This design was run with modified .lib files in place of the original ASAP7 PDK's. Gate delays, capacitances and power were changed (see the excerpt below), so these are not the results of the original ASAP7. The PDK's .lef, .gds and wire RC files are unchanged.

$ cat src/rtl/reconf_trigger_pkg.sv
// Shared constants for the reconfiguration trigger: default timing values and
// the one-hot FSM state encoding.
package reconf_trigger_pkg;

  localparam int unsigned DefDebCycles   = 500000;
  localparam int unsigned DefHoldCycles  = 50000000;
  localparam int unsigned DefPulseCycles = 16;
  localparam int unsigned DefBlinkBit    = 23;

  localparam int unsigned NumStates = 5;

  typedef enum logic [NumStates-1:0] {
    StIdle    = 5'b00001,
    StArming  = 5'b00010,
    StWaitRel = 5'b00100,
    StFire    = 5'b01000,
    StLock    = 5'b10000
  } state_e;

  function automatic int unsigned max3(input int unsigned a, input int unsigned b,
                                       input int unsigned c);
    int unsigned m;
    m = (a > b) ? a : b;
    return (m > c) ? m : c;
  endfunction

endpackage

$ cat src/rtl/sync_debounce.sv
// Two-flop synchronizer followed by a debouncer: the output follows the
// synchronized input only after DEB_CYCLES consecutive disagreeing samples.
module sync_debounce
  import reconf_trigger_pkg::*;
#(
  parameter int unsigned DEB_CYCLES = DefDebCycles,
  parameter logic        RST_VAL    = 1'b0
) (
  input  logic clk,
  input  logic rstn,
  input  logic din,
  output logic dout
);

  localparam int unsigned CntW = (DEB_CYCLES > 1) ? $clog2(DEB_CYCLES) : 1;
  localparam logic [CntW-1:0] CntLast = CntW'(DEB_CYCLES - 1);

  logic            sync1;
  logic            sync2;
  logic [CntW-1:0] cnt;

  always_ff @(posedge clk or negedge rstn) begin
    if (!rstn) begin
      sync1 <= RST_VAL;
      sync2 <= RST_VAL;
      dout  <= RST_VAL;
      cnt   <= '0;
    end else begin
      sync1 <= din;
      sync2 <= sync1;
      if (sync2 == dout) begin
        cnt <= '0;
      end else if (cnt == CntLast) begin
        dout <= sync2;
        cnt  <= '0;
      end else begin
        cnt <= cnt + CntW'(1);
      end
    end
  end

endmodule

$ cat src/rtl/reconf_trigger.sv
// Pushbutton-driven remote reconfiguration trigger: hold to arm, release to fire
// a single fixed-width request, then lock until reset.
module reconf_trigger
  import reconf_trigger_pkg::*;
#(
  parameter int unsigned DEB_CYCLES   = DefDebCycles,
  parameter int unsigned HOLD_CYCLES  = DefHoldCycles,
  parameter int unsigned PULSE_CYCLES = DefPulseCycles,
  parameter int unsigned BLINK_BIT    = DefBlinkBit
) (
  input  logic i_clk,
  input  logic i_rstn,
  input  logic i_btn_n,
  input  logic i_sw_sel,
  output logic o_reconf_en,
  output logic o_conf_sel,
  output logic o_led_armed,
  output logic o_busy
);

  localparam int unsigned MaxParam = max3(DEB_CYCLES, HOLD_CYCLES, PULSE_CYCLES);
  localparam int unsigned CntW     = (MaxParam > 1) ? $clog2(MaxParam) : 1;
  localparam int unsigned BlinkIdx = (BLINK_BIT < CntW) ? BLINK_BIT : CntW - 1;

  localparam logic [CntW-1:0] HoldLast  = CntW'(HOLD_CYCLES - 1);
  localparam logic [CntW-1:0] PulseLast = CntW'(PULSE_CYCLES - 1);
  localparam logic [CntW-1:0] CntMax    = '1;

  logic            btn_db;
  logic            sw_db;
  logic            sw_prev;
  state_e          state;
  logic [CntW-1:0] hold_cnt;
  logic [CntW-1:0] hold_inc;
  logic [CntW-1:0] pulse_cnt;

  sync_debounce #(
    .DEB_CYCLES (DEB_CYCLES),
    .RST_VAL    (1'b1)
  ) u_btn_deb (
    .clk  (i_clk),
    .rstn (i_rstn),
    .din  (i_btn_n),
    .dout (btn_db)
  );

  sync_debounce #(
    .DEB_CYCLES (DEB_CYCLES),
    .RST_VAL    (1'b0)
  ) u_sw_deb (
    .clk  (i_clk),
    .rstn (i_rstn),
    .din  (i_sw_sel),
    .dout (sw_db)
  );

  always_comb begin
    hold_inc = (hold_cnt == CntMax) ? hold_cnt : hold_cnt + CntW'(1);
  end

  always_ff @(posedge i_clk or negedge i_rstn) begin
    if (!i_rstn) begin
      state       <= StIdle;
      hold_cnt    <= '0;
      pulse_cnt   <= '0;
      sw_prev     <= 1'b0;
      o_reconf_en <= 1'b0;
      o_conf_sel  <= 1'b0;
      o_led_armed <= 1'b0;
      o_busy      <= 1'b0;
    end else begin
      sw_prev <= sw_db;
      unique case (state)
        StIdle: begin
          if (!btn_db) begin
            state       <= StArming;
            hold_cnt    <= '0;
            o_busy      <= 1'b1;
            o_led_armed <= 1'b0;
          end
        end
        StArming: begin
          if (btn_db) begin
            state       <= StIdle;
            hold_cnt    <= '0;
            o_busy      <= 1'b0;
            o_led_armed <= 1'b0;
          end else if (sw_db != sw_prev) begin
            // A new image choice must be held for the full time on its own.
            hold_cnt    <= '0;
            o_led_armed <= 1'b0;
          end else if (hold_inc >= HoldLast) begin
            state       <= StWaitRel;
            hold_cnt    <= hold_inc;
            o_conf_sel  <= sw_db;
            o_led_armed <= 1'b1;
          end else begin
            hold_cnt    <= hold_inc;
            o_led_armed <= hold_inc[BlinkIdx];
          end
        end
        StWaitRel: begin
          if (btn_db) begin
            state       <= StFire;
            pulse_cnt   <= '0;
            o_reconf_en <= 1'b1;
          end
        end
        StFire: begin
          if (pulse_cnt >= PulseLast) begin
            state       <= StLock;
            o_reconf_en <= 1'b0;
          end else begin
            pulse_cnt <= pulse_cnt + CntW'(1);
          end
        end
        StLock: begin
        end
        default: begin
          state <= StIdle;
        end
      endcase
    end
  end

endmodule

$ cat config.mk
export PLATFORM = asap7
export DESIGN_NAME = reconf_trigger
export DESIGN_NICKNAME = d
export VERILOG_FILES = /design/src/rtl/reconf_trigger_pkg.sv /design/src/rtl/sync_debounce.sv /design/src/rtl/reconf_trigger.sv
export SDC_FILE = /design/constraint.sdc
export NUM_CORES = 1
export LEC_CHECK = 0
export ABC_AREA = 1
export ABC_CLOCK_PERIOD_IN_PS = 400
export BC_NLDM_LIB_FILES = /design/modified/asap7sc7p5t_AO_RVT_FF_nldm_211120.lib /design/modified/asap7sc7p5t_INVBUF_RVT_FF_nldm_220122.lib /design/modified/asap7sc7p5t_OA_RVT_FF_nldm_211120.lib /design/modified/asap7sc7p5t_SIMPLE_RVT_FF_nldm_211120.lib /design/modified/asap7sc7p5t_SEQ_RVT_FF_nldm_220123.lib
export BUFFER_PORTS_ARGS = -buffer_cell BUFx2_ASAP7_75t_R
export CAP_MARGIN = 40
export CORE_UTILIZATION = 25
export CORNER = BC
export DETAILED_ROUTE_END_ITERATION = 8
export MAX_ROUTING_LAYER = M5
export PLACE_DENSITY = 0.38
export SYNTH_ARGS = -nofsm -noshare
export SYNTH_HDL_FRONTEND = slang
export SYNTH_SLANG_ARGS = --single-unit
$ cat constraint.sdc
# times in ps, capacitances in fF
create_clock -name i_clk -period 400 [get_ports i_clk]
set_input_delay 20 -clock i_clk [delete_from_list [all_inputs] [get_ports i_clk]]
set_output_delay 20 -clock i_clk [all_outputs]
set_load 2 [all_outputs]
$ cat asap7_excerpts/config.mk
# Some lines of asap7/config.mk
# The design's config.mk overrides what is set with ?=.
export DONT_USE_CELLS          = *x1p*_ASAP7* *xp*_ASAP7*
export DONT_USE_CELLS          += SDF* ICG*
export IO_PLACER_H             ?= M4
export IO_PLACER_V             ?= M5
export MIN_ROUTING_LAYER       ?= M2
export MIN_CLK_ROUTING_LAYER   ?= M4
export MAX_ROUTING_LAYER       ?= M7
$ cat asap7_excerpts/tech.lef
# Some lines of asap7/lef/asap7_tech_1x_201209.lef
LAYER M2
  TYPE ROUTING ;
  DIRECTION HORIZONTAL ;
  WIDTH 0.018 ;
  PITCH 0.045 0.036 ;
END M2
LAYER M3
  TYPE ROUTING ;
  DIRECTION VERTICAL ;
  PITCH 0.036 ;
  WIDTH 0.018 ;
END M3
LAYER M4
  TYPE ROUTING ;
  DIRECTION HORIZONTAL ;
  PITCH 0.048 ;
  WIDTH 0.024 ;
END M4
LAYER M5
  TYPE ROUTING ;
  DIRECTION VERTICAL ;
  PITCH 0.048 ;
  WIDTH 0.024 ;
END M5
LAYER M6
  TYPE ROUTING ;
  DIRECTION HORIZONTAL ;
  PITCH 0.064 ;
  WIDTH 0.032 ;
END M6
LAYER M7
  TYPE ROUTING ;
  DIRECTION VERTICAL ;
  PITCH 0.064 ;
  WIDTH 0.032 ;
  TYPE ROUTING ;
  DIRECTION VERTICAL ;
END M7
# Some lines of asap7/lef/asap7sc7p5t_28_R_1x_220121a.lef
SITE asap7sc7p5t
  CLASS CORE ;
  SIZE 0.054 BY 0.270 ;
END asap7sc7p5t
$ cat asap7_excerpts/setRC.tcl
# Some lines of asap7/setRC.tcl
# kohm/um and fF/um, for estimates until the routed wires are extracted.
set_layer_rc -layer M2 -resistance 4.62311E-02 -capacitance 1.84542E-01
set_layer_rc -layer M3 -resistance 3.63251E-02 -capacitance 1.53955E-01
set_layer_rc -layer M4 -resistance 2.03083E-02 -capacitance 1.89434E-01
set_layer_rc -layer M5 -resistance 1.93005E-02 -capacitance 1.71593E-01
set_layer_rc -layer M6 -resistance 1.18619E-02 -capacitance 1.76146E-01
set_layer_rc -layer M7 -resistance 1.25311E-02 -capacitance 1.47030E-01
set_wire_rc -signal -resistance 3.23151E-02 -capacitance 1.73323E-01
set_wire_rc -clock -resistance 5.13971E-02 -capacitance 1.44549E-01
$ cat asap7_excerpts/modified/cells.lib
/* modified .lib: these are not the original PDK's values */
/* An excerpt, not the whole library; the values are the modified ones that the flow read. Cells:
   for some kinds of gate, the type with the most total area after synthesis of run 1. It also
   covers part of the worst setup path after synthesis of run 1. Some of that path's arcs have their
   delay table, with only the index points near the path's slews and loads. The other tables are
   samples, cut to their first index points. All files have the units and conditions of the first.
   Everything else is left out. */
/* /design/modified/asap7sc7p5t_AO_RVT_FF_nldm_211120.lib (modified) */
library (asap7sc7p5t_AO_RVT_FF_nldm_211120) {
  delay_model : table_lookup;
  capacitive_load_unit (1,ff);
  leakage_power_unit : "1pW";
  time_unit : "1ps";
  voltage_unit : "1V";
  input_threshold_pct_fall : 50;
  input_threshold_pct_rise : 50;
  nom_voltage : 0.77;
  output_threshold_pct_fall : 50;
  output_threshold_pct_rise : 50;
  slew_lower_threshold_pct_fall : 10;
  slew_lower_threshold_pct_rise : 10;
  slew_upper_threshold_pct_fall : 90;
  slew_upper_threshold_pct_rise : 90;
  lu_table_template (delay_template_7x7_x1) {
    variable_1 : input_net_transition;
    variable_2 : total_output_net_capacitance;
  }
  cell (AO21x1_ASAP7_75t_R) {
    area : 0.08748;
    leakage_power () {
      value : 72.1733;
    }
    pin (Y) {
      direction : output;
      function : "(A1 * A2) + (B)";
    }
    pin (A1) {
      direction : input;
      capacitance : 0.558007;
    }
    pin (A2) {
      direction : input;
      capacitance : 0.570756;
    }
    pin (B) {
      direction : input;
      capacitance : 0.571017;
    }
  }
  cell (AOI211x1_ASAP7_75t_R) {
    area : 0.17496;
    pin (Y) {
      direction : output;
      function : "(!A1 * !B * !C) + (!A2 * !B * !C)";
      timing () {
        related_pin : "A1";
        timing_sense : negative_unate;
        timing_type : combinational;
        cell_fall (delay_template_7x7_x1) {
          index_1 ("10, 20, 40");
          index_2 ("0.72, 1.44, 2.88");
          values ( \
            "9.67544, 12.1144, 16.84", \
            "11.1295, 13.6754, 18.384", \
            "13.4903, 16.2775, 21.4774" \
          );
        }
      }
    }
    pin (A1) {
      direction : input;
      capacitance : 0.824193;
    }
    pin (A2) {
      direction : input;
      capacitance : 0.8973;
    }
    pin (B) {
      direction : input;
      capacitance : 0.877566;
    }
    pin (C) {
      direction : input;
      capacitance : 0.953712;
    }
  }
}
/* /design/modified/asap7sc7p5t_INVBUF_RVT_FF_nldm_220122.lib (modified) */
library (asap7sc7p5t_INVBUF_RVT_FF_nldm_211120) {
  lu_table_template (delay_template_7x7_x1) {
    variable_1 : input_net_transition;
    variable_2 : total_output_net_capacitance;
  }
  power_lut_template (power_template_7x7_x1) {
    variable_1 : input_transition_time;
    variable_2 : total_output_net_capacitance;
  }
  cell (BUFx2_ASAP7_75t_R) {
    area : 0.0729;
    leakage_power () {
      value : 100.025;
    }
    pin (Y) {
      direction : output;
      function : "A";
    }
    pin (A) {
      direction : input;
      capacitance : 0.594353;
    }
  }
  cell (BUFx6f_ASAP7_75t_R) {
    area : 0.1458;
    pin (Y) {
      direction : output;
      function : "A";
      timing () {
        related_pin : "A";
        timing_sense : positive_unate;
        timing_type : combinational;
        cell_fall (delay_template_7x7_x1) {
          index_1 ("10, 20, 40, 80");
          index_2 ("2.88, 5.76, 11.52, 23.04");
          values ( \
            "11.7613, 13.186, 15.6156, 19.8854", \
            "14.4677, 15.9145, 18.2996, 22.5671", \
            "18.3521, 19.8792, 22.3749, 26.7344", \
            "23.8007, 25.4613, 28.1453, 32.6573" \
          );
        }
      }
    }
    pin (A) {
      direction : input;
      capacitance : 1.37315;
    }
  }
  cell (INVx1_ASAP7_75t_R) {
    area : 0.04374;
    leakage_power () {
      value : 24.7883;
    }
    pin (Y) {
      direction : output;
      function : "!A";
      timing () {
        related_pin : "A";
        timing_sense : negative_unate;
        timing_type : combinational;
        cell_rise (delay_template_7x7_x1) {
          index_1 ("5, 10, 20");
          index_2 ("0.72, 1.44");
          values ( \
            "6.28063, 8.66876", \
            "8.06795, 10.7023", \
            "10.5973, 14.0966" \
          );
        }
      }
      internal_power () {
        related_pin : "A";
        rise_power (power_template_7x7_x1) {
          index_1 ("5, 10");
          index_2 ("0.72, 1.44");
          values ( \
            "0.129575, 0.13345", \
            "0.124758, 0.12709" \
          );
        }
      }
    }
    pin (A) {
      direction : input;
      capacitance : 0.683716;
    }
  }
}
/* /design/modified/asap7sc7p5t_OA_RVT_FF_nldm_211120.lib (modified) */
library (asap7sc7p5t_OA_RVT_FF_nldm_211120) {
  lu_table_template (delay_template_7x7_x1) {
    variable_1 : input_net_transition;
    variable_2 : total_output_net_capacitance;
  }
  cell (OA21x2_ASAP7_75t_R) {
    area : 0.10206;
    leakage_power () {
      value : 95.8983;
    }
    pin (Y) {
      direction : output;
      function : "(A1 * B) + (A2 * B)";
      timing () {
        related_pin : "A1";
        timing_sense : positive_unate;
        timing_type : combinational;
        cell_rise (delay_template_7x7_x1) {
          index_1 ("5, 10, 20");
          index_2 ("1.44, 2.88");
          values ( \
            "23.9858, 27.8666", \
            "26.227, 30.1088", \
            "30.524, 34.3658" \
          );
        }
      }
    }
    pin (A1) {
      direction : input;
      capacitance : 0.630724;
    }
    pin (A2) {
      direction : input;
      capacitance : 0.66146;
    }
    pin (B) {
      direction : input;
      capacitance : 0.649047;
    }
  }
}
/* /design/modified/asap7sc7p5t_SIMPLE_RVT_FF_nldm_211120.lib (modified) */
library (asap7sc7p5t_SIMPLE_RVT_FF_nldm_250407) {
  lu_table_template (delay_template_7x7) {
    variable_1 : input_net_transition;
    variable_2 : total_output_net_capacitance;
  }
  power_lut_template (power_template_7x7) {
    variable_1 : input_transition_time;
    variable_2 : total_output_net_capacitance;
  }
  cell (AND3x1_ASAP7_75t_R) {
    area : 0.08748;
    cell_leakage_power : 78.0236;
    leakage_power () {
      value : 78.0236;
    }
    pin (Y) {
      direction : output;
      function : "(A * B * C)";
      timing () {
        related_pin : "A";
        timing_sense : positive_unate;
        timing_type : combinational;
        cell_rise (delay_template_7x7) {
          index_1 ("5, 10, 20");
          index_2 ("0.72, 1.44");
          values ( \
            "16.9965, 19.7588", \
            "18.3515, 21.0985", \
            "21.0374, 23.7988" \
          );
        }
      }
    }
    pin (A) {
      direction : input;
      capacitance : 0.633722;
    }
    pin (B) {
      direction : input;
      capacitance : 0.594074;
    }
    pin (C) {
      direction : input;
      capacitance : 0.626054;
    }
  }
  cell (NAND2x1_ASAP7_75t_R) {
    area : 0.08748;
    cell_leakage_power : 60.6089;
    leakage_power () {
      value : 60.6089;
    }
    pin (Y) {
      direction : output;
      function : "(!A) + (!B)";
    }
    pin (A) {
      direction : input;
      capacitance : 1.08977;
    }
    pin (B) {
      direction : input;
      capacitance : 1.09136;
    }
  }
  cell (NAND2x2_ASAP7_75t_R) {
    area : 0.1458;
    pin (Y) {
      direction : output;
      function : "(!A) + (!B)";
      timing () {
        related_pin : "B";
        timing_sense : negative_unate;
        timing_type : combinational;
        cell_rise (delay_template_7x7) {
          index_1 ("10, 20");
          index_2 ("1.44, 2.88, 5.76");
          values ( \
            "8.71527, 11.0461, 15.4567", \
            "11.1873, 14.2613, 19.1598" \
          );
        }
      }
    }
    pin (A) {
      direction : input;
      capacitance : 2.12008;
    }
    pin (B) {
      direction : input;
      capacitance : 2.24398;
    }
  }
  cell (NOR2x1_ASAP7_75t_R) {
    area : 0.08748;
    cell_leakage_power : 47.2491;
    leakage_power () {
      value : 47.2491;
    }
    pin (Y) {
      direction : output;
      function : "(!A * !B)";
      internal_power () {
        related_pin : "B";
        rise_power (power_template_7x7) {
          index_1 ("5, 10");
          index_2 ("0.72, 1.44");
          values ( \
            "0.361322, 0.369672", \
            "0.352038, 0.358963" \
          );
        }
      }
    }
    pin (A) {
      direction : input;
      capacitance : 0.947813;
    }
    pin (B) {
      direction : input;
      capacitance : 0.960645;
    }
  }
  cell (NOR2x2_ASAP7_75t_R) {
    area : 0.1458;
    pin (Y) {
      direction : output;
      function : "(!A * !B)";
      timing () {
        related_pin : "A";
        timing_sense : negative_unate;
        timing_type : combinational;
        cell_fall (delay_template_7x7) {
          index_1 ("20, 40, 80");
          index_2 ("2.88, 5.76");
          values ( \
            "14.1918, 18.4078", \
            "18.3213, 23.7916", \
            "23.8184, 31.0167" \
          );
        }
      }
    }
    pin (A) {
      direction : input;
      capacitance : 1.83423;
    }
    pin (B) {
      direction : input;
      capacitance : 1.93712;
    }
  }
  cell (OR5x1_ASAP7_75t_R) {
    area : 0.11664;
    cell_leakage_power : 59.8968;
    leakage_power () {
      value : 59.8968;
    }
    pin (Y) {
      direction : output;
      function : "(A) + (B) + (C) + (D) + (E)";
      timing () {
        related_pin : "A";
        timing_sense : positive_unate;
        timing_type : combinational;
        cell_rise (delay_template_7x7) {
          index_1 ("5, 10");
          index_2 ("0.72, 1.44, 2.88");
          values ( \
            "16.3747, 19.3003, 24.6094", \
            "18.4496, 21.3748, 26.6967" \
          );
        }
      }
    }
    pin (A) {
      direction : input;
      capacitance : 0.499259;
    }
    pin (B) {
      direction : input;
      capacitance : 0.459781;
    }
    pin (C) {
      direction : input;
      capacitance : 0.458017;
    }
    pin (D) {
      direction : input;
      capacitance : 0.458374;
    }
    pin (E) {
      direction : input;
      capacitance : 0.494251;
    }
  }
  cell (TIEHIx1_ASAP7_75t_R) {
    area : 0.04374;
    cell_leakage_power : 1.01187;
    leakage_power () {
      value : 1.01187;
    }
    pin (H) {
      direction : output;
      function : "1";
    }
  }
  cell (XOR2x2_ASAP7_75t_R) {
    area : 0.16038;
    cell_leakage_power : 118.29;
    leakage_power () {
      value : 118.29;
    }
    pin (Y) {
      direction : output;
      function : "(A * !B) + (!A * B)";
      timing () {
        related_pin : "A";
        timing_sense : non_unate;
        timing_type : combinational;
        cell_rise (delay_template_7x7) {
          index_1 ("5, 10");
          index_2 ("1.44, 2.88");
          values ( \
            "24.175, 26.8806", \
            "25.7107, 28.4206" \
          );
        }
      }
    }
    pin (A) {
      direction : input;
      capacitance : 1.08545;
    }
    pin (B) {
      direction : input;
      capacitance : 1.1791;
    }
  }
}
/* /design/modified/asap7sc7p5t_SEQ_RVT_FF_nldm_220123.lib (modified) */
library (asap7sc7p5t_SEQ_RVT_FF_nldm_220123) {
  lu_table_template (delay_template_7x7) {
    variable_1 : input_net_transition;
    variable_2 : total_output_net_capacitance;
  }
  power_lut_template (passive_power_template_7x1) {
    variable_1 : input_transition_time;
  }
  cell (DFFASRHQNx1_ASAP7_75t_R) {
    area : 0.37908;
    leakage_power () {
      value : 200.205;
    }
    pin (QN) {
      direction : output;
      function : "IQN";
      timing () {
        related_pin : "CLK";
        timing_sense : non_unate;
        timing_type : rising_edge;
        cell_rise (delay_template_7x7) {
          index_1 ("5, 10");
          index_2 ("2.88, 5.76");
          values ( \
            "65.7537, 79.4964", \
            "67.9234, 81.6633" \
          );
        }
      }
    }
    pin (CLK) {
      direction : input;
      capacitance : 0.553467;
      internal_power () {
        when : "(!D * !RESETN * !SETN * !QN)";
        rise_power (passive_power_template_7x1) {
          index_1 ("5, 10, 20");
          values ( \
            "0.244185, 0.240652, 0.23723" \
          );
        }
      }
    }
    pin (D) {
      direction : input;
      capacitance : 0.685772;
    }
    pin (RESETN) {
      direction : input;
      capacitance : 0.8832;
    }
    pin (SETN) {
      direction : input;
      capacitance : 1.28091;
    }
    ff (IQN,IQNN) {
      clear : "!SETN";
      clocked_on : "CLK";
      next_state : "!D";
      preset : "!RESETN";
    }
  }
}
(results with the modified .lib)
### Cells and area after synthesis of run 1, for the excerpt's cell types

Cells by type:

| cell | number | area of all instances (um^2) |
|---|---|---|
| DFFASRHQNx1 | 106 | 40.182 |
| NOR2x1 | 99 | 8.661 |
| INVx1 | 108 | 4.724 |
| AO21x1 | 51 | 4.461 |
| NAND2x1 | 42 | 3.674 |
| AND3x1 | 32 | 2.799 |
| NOR2x2 | 13 | 1.895 |
| OA21x2 | 16 | 1.633 |
| XOR2x2 | 9 | 1.443 |
| NAND2x2 | 7 | 1.021 |
| AOI211x1 | 4 | 0.700 |
| BUFx2 | 6 | 0.437 |
| BUFx6f | 1 | 0.146 |
| OR5x1 | 1 | 0.117 |
| TIEHIx1 | 1 | 0.044 |
| types not in the excerpt (18) | 137 | 16.373 |
| total | 633 | 88.311 |

### Cell delays on the worst setup path before layout of run 1

OpenSTA, ideal clock, no wires.

| launch | value |
|---|---|
| path kind | reg2reg |
| launch clock arrival | 0.0 ps |

Arcs:

| cell | timing arc | edges | input transition (ps) | fanout | output load (fF) | cell delay (ps) | output arrival (ps) |
|---|---|---|---|---|---|---|---|
| DFFASRHQNx1 | CLK->QN | rise->rise | 0.0 | 5 | 5.57 | 76.4 | 76.4 |
| NOR2x2 | A->Y | rise->fall | 60.7 | 2 | 3.11 | 21.7 | 98.1 |
| NAND2x2 | A->Y | fall->rise | 24.7 | 3 | 4.21 | 19.6 | 117.7 |
| NOR2x2 | B->Y | rise->fall | 23.3 | 7 | 8.79 | 22.1 | 139.8 |
| NAND2x2 | A->Y | fall->rise | 32.7 | 4 | 4.54 | 22.6 | 162.4 |
| NOR2x2 | B->Y | rise->fall | 26.5 | 10 | 11.14 | 26.3 | 188.8 |
| BUFx6f | A->Y | fall->fall | 37.3 | 10 | 8.65 | 20.6 | 209.3 |
| AOI21x1 | B->Y | fall->rise | 10.4 | 2 | 2.85 | 11.8 | 221.1 |
| NOR2x2 | B->Y | rise->fall | 17.7 | 1 | 2.06 | 10.5 | 231.6 |
| NAND2x2 | A->Y | fall->rise | 13.4 | 3 | 3.58 | 14.8 | 246.4 |
| NOR2x2 | B->Y | rise->fall | 18.7 | 2 | 3.07 | 12.5 | 259.0 |
| NAND2x2 | B->Y | fall->rise | 15.5 | 3 | 2.35 | 11.8 | 270.8 |
| AOI211x1 | A1->Y | rise->fall | 15.1 | 1 | 1.83 | 14.2 | 285.0 |
| NOR2x2 | A->Y | fall->rise | 21.7 | 1 | 0.69 | 9.3 | 294.2 |

| end of the path | value |
|---|---|
| arrival time | 294.2 ps |
| required time | 378.8 ps |
| path slack | 84.6 ps |

(results with the modified .lib)
==> reports/results.ini, run 1 <==
[routing]
routed_wl_um=1740
m2Wirelength_um=785
via_per_inst=6.37
detail_route.drc_violations=0
dr_wl_m3_um=871
final_antenna_net_count=0
wl_per_cell_um=1.92
routed-wl-m4_um=55
drt_pass1_iterations=4
dr_total_vias=5797
drt_iter0_markers=95

[flow_run]
maxCapViolations=0

[setup_path]
cp_data_arrival_time_ps=389
critPathLaunch=hold_cnt[1]
worst-path-max-fanout=19
rr_endpoint=o_conf_sel
required_ps=429
ff2ff_setup_slack_ps=41
endpoint=o_conf_sel
path_type_of_the_worst_setup_path=flip-flop to flip-flop
critical_path.startpoint_type=flip-flop
timing.critical_path.to_type=flip-flop
rr_startpoint=hold_cnt[1]
rr_worst_depth=12

[floorplanning]
ios=8
initial_utilization=0.253
die_span_x_um=20.8
number_of_core_rows=69
floorplan.die_area_um2=432
die_h_um=20.8
core_um2=349

[synth]
seq_area_frac_synth=0.455
synth-seq-cells=106
yosysUniqueCellTypes=33
postSynthAreaPerCell_um2=0.140
ys_top_cells_by_area=DFFASRHQNx1 46%, NOR2x1 9.8%, INVx1 5.3%
ys_warn_count=1
synthesis.instances=633
synth_area_leader_cell=DFFASRHQNx1
synth.top_cell.area_share=0.455
syn-cell-area_um2=88.3

[timing]
count_of_pins_over_their_slew_limit=0
final_period_minus_worst_setup_slack_ps=359
timing.final.crit_share=0.899
hold_violations=0
setup_viol=0
worst_slew_pin_slew_ps=116
max_freq_ghz=2.78
fin_skew_ps=3.90
max_slew_margin=0.637
unrepaired_setup_endpoints_after_global_routing=false
totalNegativeSetupSlack_ps=0
whs_ps=3.49

[clock_tree]
ctsHtreeMaxLevel=3
numClockSinks=106
clkTransAtPathRegs_ps=21
clock_latency_ps=46
cts.hold.buffers_added=12
clockRootBuffer=BUFx4
cts_resized=0
tritoncts=done
post_cts.repair.setup_buffers=0
max-clock-path-buffers=2
numCtsBuffers=9

[finish]
area_delta_synth_final_pct=13.8
num-fill-cells=1619
n_antenna_cell=0
layout.cells.most_common_list=108 x INVx1, 106 x DFFASRHQNx1, 106 x TIEHIx1, 99 x NOR2x1, 51 x AO21x1
drive_gt1_frac=0.165
layout_commonest_cell=INVx1
num-nets-final=771

[pwr]
power.share.combinational=0.075
post-layout-total-power_w=0.000418
p_leak_nw=47.3
power_per_cell_area_nw_per_um2=4160
power.internal_w=0.000244
switchingPower_w=0.000174
max-vdd-ir-drop_mv=1.55
share_clk_of_total_power=0.516
power.sequential.fraction=0.409
power.switching_fraction=0.415

[run_status]
result_of_the_run=finished, final reports clean

[min_path]
hp-class=primary input to async pin

[place]
gp_routability_congestion=0.588
io_buffers=7
half_perimeter_wire_length_after_detailed_placement_um=1270

[grt]
grt_pass1_wl_um=2830
grt_util_all_layers=0.0670
first_global_vias=5549
grt_start_max_net_pins=48
grt_overflow=0

-- critical path: stages (launching register included) --
cell and delay [ps]:
DFFASRHQNx1 79, NOR2x2 21, NAND2x2 26, NOR2x2 28
NAND2x2 24, NOR2x2 41, INVx3 26, AOI211x1 22
NAND2x2 18, NOR2x2 14, NAND2x2 13, AOI211x1 15
NOR2x2 9
-- flip-flops by register name, indices dropped and copies added, names as in the netlist, 5 cells and up --
signal / flops
hold_cnt: 26
pulse_cnt: 26
state: 5
u_btn_deb.cnt: 19
u_sw_deb.cnt: 19
-- layer usage --
| metal | share of wire | global-route usage | vias up |
|---|---|---|---|
| M5 | 0.017 | 0.0153 | 0 |
| M4 | 0.032 | 0.0100 | 20 |
| M6 | 0 | - | 0 |
| M2 | 0.45 | 0.122 | 3410 |
| M7 | 0 | - | - |
| M3 | 0.50 | 0.103 | 131 |
| M1 | - | - | 2236 |
-- final cells by class --
cell class	count	area (µm²)	share of cell area
clock buffers	13	1.74	0.0173
clock inverters	3	0.219	0.00218
tie cells	106	4.64	0.0461
repair buffers	26	2.29	0.0228
flip-flops and latches	106	40.2	0.400
multi-input cells	408	42.6	0.423
inverters	110	4.86	0.0483
well taps	138	4.02	0.0400
-- metrics by stage --
step / cells / cell area, µm² / utilization / setup WS, ps
floorplan: 738 / 92.9 / - / 84.6
global placement: 881 / 97.4 / 0.279 / 50.2
detailed placement: 882 / 97.7 / 0.280 / 46.1
CTS: 910 / 101 / 0.288 / 42.1
global route: 910 / 101 / 0.288 / 23.5
finish: 910 / 101 / 0.288 / 40.5
-- cell usage after synthesis --
cell         count
AND3x1          32
AND2x2          30
NOR3x1           6
NAND3x1          7
BUFx6f           1
NAND2x1         42
XNOR2x2          1
XOR2x2           9
AOI21x1         30
AOI211x1         4
AO32x1          13
AND4x1          17
INVx3            1
AOI221x1         1
OR5x1            1
AOI22x1          5
NOR2x1          99
NAND2x2          7
INVx1          108
OA21x2          16
OR4x1            1
AO21x1          51
BUFx3            1
INVx2            1
OAI22x1          6
OA22x2           2
OAI21x1          3
TIEHIx1          1
DFFASRHQNx1    106
AO31x2           5
AND5x1           7
NOR2x2          13
BUFx2            6
-- worst min-delay path by stage --
stage,from,end,cells past startpoint
5_1_grt,i_sw_sel,u_sw_deb.sync1,5
2_1_floorplan,i_rstn,state[0],0
3_3_place_gp,i_sw_sel,u_sw_deb.sync1,1
6_report,i_rstn,u_btn_deb.cnt[3],5
3_5_place_dp,i_sw_sel,u_sw_deb.sync1,1
4_1_cts,i_sw_sel,u_sw_deb.sync1,5
-- power by group through the flow --
stage	sequential, W	clock (W)	combinational (W)
floorplan	0.000176	0	0.0000179
global placement	0.000177	0	0.0000288
detailed placement	0.000177	0	0.0000297
CTS	0.000171	0.000224	0.0000316
global route	0.000171	0.000235	0.0000342
finish	0.000171	0.000216	0.0000314
-- logic make-up after synthesis --
family / after synthesis / share of synthesized area
flops: 106 / 0.455
compound gates: 136 / 0.175
buf+inv: 118 / 0.0626
other cells: 1 / 0.000495
xor+xnor: 10 / 0.0182
simple gates: 262 / 0.289
(Power assumes the default switching activity.)
==> inputs of run 2 (changes only) <==
--- a/config.mk
+++ b/config.mk
@@ -8,7 +8,7 @@
 export ABC_AREA = 1
 export ABC_CLOCK_PERIOD_IN_PS = 400
 export BC_NLDM_LIB_FILES = /design/modified/asap7sc7p5t_AO_RVT_FF_nldm_211120.lib /design/modified/asap7sc7p5t_INVBUF_RVT_FF_nldm_220122.lib /design/modified/asap7sc7p5t_OA_RVT_FF_nldm_211120.lib /design/modified/asap7sc7p5t_SIMPLE_RVT_FF_nldm_211120.lib /design/modified/asap7sc7p5t_SEQ_RVT_FF_nldm_220123.lib
-export BUFFER_PORTS_ARGS = -buffer_cell BUFx2_ASAP7_75t_R
+export BUFFER_PORTS_ARGS = -buffer_cell BUFx4_ASAP7_75t_R
 export CAP_MARGIN = 40
 export CORE_UTILIZATION = 25
 export CORNER = BC
(results with the modified .lib)
==> reports/results.ini, run 2 (synthesis gave the netlist of run 1 again) <==
[run_status]
result_of_the_run=finished, final reports clean

[timing]
totalNegativeSetupSlack_ps=0
setup_viol=0
hold_violations=0
count_of_pins_over_their_slew_limit=0
timing.final.crit_share=0.900
max_freq_ghz=2.78
unrepaired_setup_endpoints_after_global_routing=false
whs_ps=3.45
max_slew_margin=0.453
final_period_minus_worst_setup_slack_ps=360
worst_slew_pin_slew_ps=175
fin_skew_ps=3.82

[routing]
dr_wl_m3_um=851
routed_wl_um=1740
m2Wirelength_um=799
dr_total_vias=5752
detail_route.drc_violations=0
drt_pass1_iterations=4
wl_per_cell_um=1.91
final_antenna_net_count=0
routed-wl-m4_um=61
drt_iter0_markers=132
via_per_inst=6.33

[floorplanning]
core_um2=349
initial_utilization=0.253
number_of_core_rows=69
floorplan.die_area_um2=432
die_span_x_um=20.8
die_h_um=20.8
ios=8

[finish]
area_delta_synth_final_pct=13.7
n_antenna_cell=0
finalCoreUtilization=0.288
finalInstanceArea_um2=100
drive_gt1_frac=0.163
num-nets-final=770
layout.cells.most_common_list=108 x INVx1, 106 x DFFASRHQNx1, 106 x TIEHIx1, 99 x NOR2x1, 51 x AO21x1
finalNonFillerCells=909
biggestRegsByFlops=hold_cnt: 26 flops, pulse_cnt: 26 flops
layout_commonest_cell=INVx1

[clock_tree]
clockRootBuffer=BUFx4
cts_resized=0
numClockSinks=106
ctsHtreeMaxLevel=3
clock_latency_ps=47
clkTransAtPathRegs_ps=22
tritoncts=done
numCtsBuffers=9
max-clock-path-buffers=2
post_cts.repair.setup_buffers=0

[grt]
grt_util_all_layers=0.0669
global_route.peak_usage_layer=M2
global_route.usage.m3=0.101
grt_start_max_net_pins=66
grt_use_m2=0.124
grt_pass1_wl_um=2830
grt_overflow=0
first_global_vias=5435
global_route_m4_utilization=0.0146

[pwr]
max-vdd-ir-drop_mv=2.33
power_per_cell_area_nw_per_um2=4240
p_leak_nw=47.2

[setup_path]
critPathMaxStageDelay_ps=87
worst-path-max-fanout=19
cpMostUsedCell=NOR2x2
required_ps=430
timing.critical_path.slowest_stage_cell=DFFASRHQNx1
timing.critical_path.to_type=flip-flop
critical_path.startpoint_type=flip-flop
path_type_of_the_worst_setup_path=flip-flop to flip-flop
cp_cell_sequence=NOR2x2 > NAND2x2 > NOR2x2 > NAND2x2 > NOR2x2 > INVx3 > AOI211x1 > NAND2x2 > NOR2x2 > NAND2x2 > AOI211x1 > NOR2x2
cp_data_arrival_time_ps=390

[place]
number_of_cells_after_detailed_placement=881
half_perimeter_wire_length_after_detailed_placement_um=1230
gp_routability_congestion=0.598
io_buffers=7
place_area_um2=97.5

[min_path]
hp-class=primary input to async pin

[flow_run]
maxCapViolations=0

-- run 2: changes by cell type in the layout (fill, tap and decap cells not counted), sizes merged --
cell and delta:
BUF -1
-- run 2: critical path, delay by kind of cell, from the launching register on --
kind	cells	cell delay, ps
flip-flops	1	87
buffers and inverters	1	26
AND/OR/NAND/NOR	9	184
AO/OA/AOI/OAI	2	37
-- run 2: stage by stage --
stage | power, W | setup WS, ps
4_1_cts | 0.000433 | 42.9
2_1_floorplan | 0.000194 | 84.6
6_report | 0.000426 | 39.8
3_5_place_dp | 0.000206 | 47.0
5_1_grt | 0.000447 | 23.3
3_3_place_gp | 0.000205 | 50.3
-- run 2: path summary, 6_finish.rpt --
| check | to | slack (ps) | startpoint | depth (start not counted) |
|---|---|---|---|---|
| setup / recovery | o_conf_sel | 40 | hold_cnt[4] | 12 |
| hold / removal | u_btn_deb.cnt[8] | 3 | i_rstn | 4 |
| setup reg to reg | o_conf_sel | 40 | hold_cnt[4] | 12 |
| hold reg to reg | u_sw_deb.sync2 | 42 | u_sw_deb.sync1 | 1 |
| max in group asynchronous | hold_cnt[18] | 293 | i_rstn | 5 |
| min in group i_clk | u_sw_deb.sync1 | 9 | i_sw_sel | 5 |
-- run 2: cell type report --
| cell class | instances | area [µm²] |
|---|---|---|
| tap | 138 | 4.02 |
| timing repair buffer | 25 | 2.11 |
| clock inverter | 3 | 0.321 |
| clock buffer | 13 | 1.71 |
| tie | 106 | 4.64 |
| sequential | 106 | 40.2 |
| inverter | 110 | 4.86 |
| fill | 1650 | 249 |
| multi-input combinational | 408 | 42.6 |
-- run 2: what timing repair did --
action | 4_1_cts | 5_1_grt
endpoints found under the hold margin | 75 | 0
hold buffers | 12 | 0
setup endpoints to repair | 0 | 0
-- run 2: report_power, final --
| part | switching (W) | internal (W) |
|---|---|---|
| combinational | 0.0000257 | 0.00000515 |
| sequential | 0.00000181 | 0.000169 |
| clock | 0.000155 | 0.0000686 |
-- run 2: per-layer routing --
layer | vias to the layer above | share of wire
M7 | - | 0
M6 | 0 | 0
M5 | 0 | 0.014
M4 | 18 | 0.035
M3 | 120 | 0.49
M2 | 3380 | 0.46
M1 | 2234 | -
==> inputs of run 3 (changes only) <==
--- a/config.mk
+++ b/config.mk
@@ -15,6 +15,7 @@
 export DETAILED_ROUTE_END_ITERATION = 8
 export MAX_ROUTING_LAYER = M5
 export PLACE_DENSITY = 0.38
+export RECOVER_POWER = 100
 export SYNTH_ARGS = -nofsm -noshare
 export SYNTH_HDL_FRONTEND = slang
 export SYNTH_SLANG_ARGS = --single-unit
(results with the modified .lib)
==> reports/results.ini, run 3 (synthesis gave the netlist of run 1 again) <==
[run_status]
result_of_the_run=finished, final reports clean

[setup_path]
cp_data_arrival_time_ps=400
critPathMaxStageDelay_ps=87
critical_path.startpoint_type=flip-flop
required_ps=430
rr_worst_depth=12
timing.critical_path.slowest_stage_cell=DFFASRHQNx1
timing.critical_path.to_type=flip-flop
cpMostUsedCell=NOR2x2
cp_cell_sequence=NOR2x2 > NAND2x2 > NOR2x2 > NAND2x1 > NOR2x2 > INVx3 > AOI211x1 > NAND2x2 > NOR2x2 > NAND2x2 > AOI211x1 > NOR2x2
rr_startpoint=hold_cnt[4]
rr_endpoint=o_conf_sel
ff2ff_setup_slack_ps=29
critical_path.top_delay_family=simple AND/OR/NAND/NOR gates
worst-path-max-fanout=19
path_type_of_the_worst_setup_path=flip-flop to flip-flop
buffering_stage_count_on_the_worst_path_with_inverters_included=1

[grt]
grt_pass1_wl_um=2830
first_global_vias=5435
grt_util_all_layers=0.0669
grt_overflow=0
grt_start_max_net_pins=66

[finish]
biggestRegsByFlops=hold_cnt: 26 flops, pulse_cnt: 26 flops
finalInstanceArea_um2=100
drive_gt1_frac=0.162
layout.cells.most_common_list=108 x INVx1, 106 x DFFASRHQNx1, 106 x TIEHIx1, 99 x NOR2x1, 51 x AO21x1
n_antenna_cell=0
layout_commonest_cell=INVx1
num-fill-cells=1649
num-nets-final=770
area_delta_synth_final_pct=13.6

[place]
place_area_um2=97.5
half_perimeter_wire_length_after_detailed_placement_um=1230
io_buffers=7
gp_routability_congestion=0.598

[timing]
max_freq_ghz=2.70
timing.final.crit_share=0.927
max_slew_margin=0.209
final_period_minus_worst_setup_slack_ps=371
setup_viol=0
fin_skew_ps=3.82
worst_slew_pin_slew_ps=253
hold_violations=0
unrepaired_setup_endpoints_after_global_routing=false
totalNegativeSetupSlack_ps=0
count_of_pins_over_their_slew_limit=0

[floorplanning]
initial_utilization=0.253
floorplan.die_area_um2=432
die_span_x_um=20.8
ios=8
core_um2=349
number_of_core_rows=69
die_h_um=20.8

[clock_tree]
clockRootBuffer=BUFx4
ctsHtreeMaxLevel=3
numClockSinks=106
clock_latency_ps=47
clkTransAtPathRegs_ps=22
post_cts.repair.setup_buffers=0
cts_resized=0
cts.hold.buffers_added=12
max-clock-path-buffers=2
tritoncts=done
numCtsBuffers=9

[pwr]
p_leak_nw=47.1
max-vdd-ir-drop_mv=2.33
power_per_cell_area_nw_per_um2=4250

[min_path]
hold-path-endpoint=u_sw_deb.sync1
hold_path_startpoint=i_sw_sel
min_path_cells=5
hp-class=primary input to flip-flop

[flow_run]
maxCapViolations=0

[routing]
dr_total_vias=5763
routed-wl-m4_um=63
wl_per_cell_um=1.91
drt_pass1_iterations=3
m2Wirelength_um=796
routed_wl_um=1740
drt_iter0_markers=123
via_per_inst=6.34
detail_route.drc_violations=0
final_antenna_net_count=0
dr_wl_m3_um=854
top_layer=M5

## run 3: through the flow
step           hold slack [ps]  utilization  setup slack (ps)  total power, W  std cells
3_5_place_dp              20.6        0.279              47.0        0.000206        881
4_1_cts                   5.47        0.288              42.9        0.000433        909
2_1_floorplan            -16.6            -              84.6        0.000194        738
3_3_place_gp              20.6        0.279              50.3        0.000205        881
5_1_grt                   5.51        0.287              11.9        0.000447        909
6_report                  8.88        0.287              29.3        0.000426        909
## run 3: worst max-delay path by stage
stage / slack (ps) / cells after the start / to / start
after floorplan: 85 / 13 / o_conf_sel / hold_cnt[4]
after global placement: 50 / 12 / o_conf_sel / hold_cnt[4]
after detailed placement: 47 / 12 / o_conf_sel / hold_cnt[4]
after CTS: 43 / 12 / o_conf_sel / hold_cnt[4]
after global routing: 12 / 12 / o_conf_sel / hold_cnt[4]
final: 29 / 12 / o_conf_sel / hold_cnt[4]
## run 3: area by class of cell
cell class | count | area (µm²) | share of cell area
clock buffers | 13 | 1.71 | 0.0170
clock inverters | 3 | 0.321 | 0.00320
inverters | 110 | 4.86 | 0.0484
multi-input cells | 408 | 42.5 | 0.424
flip-flops and latches | 106 | 40.2 | 0.401
well taps | 138 | 4.02 | 0.0401
tie cells | 106 | 4.64 | 0.0462
repair buffers | 25 | 2.06 | 0.0205
## run 3: routing by layer
metal,global-route usage,vias to the layer above
M7,-,-
M6,-,0
M5,0.0113,0
M4,0.0146,18
M3,0.101,121
M2,0.124,3390
M1,-,2234
## run 3: worst register-to-register path, delay by kind of cell, from the launching register on
kind / cells / stage delay [ps]
and+or+nand+nor: 9 / 198
DFF: 1 / 87
AOI/OAI and AO/OA: 2 / 37
buffers and inverters: 1 / 32
## run 3: power breakdown
group	switching, W	total [W]	internal (W)
Clock	0.000156	0.000224	0.0000686
Combinational	0.0000256	0.0000307	0.00000503
Sequential	0.00000181	0.000171	0.000169
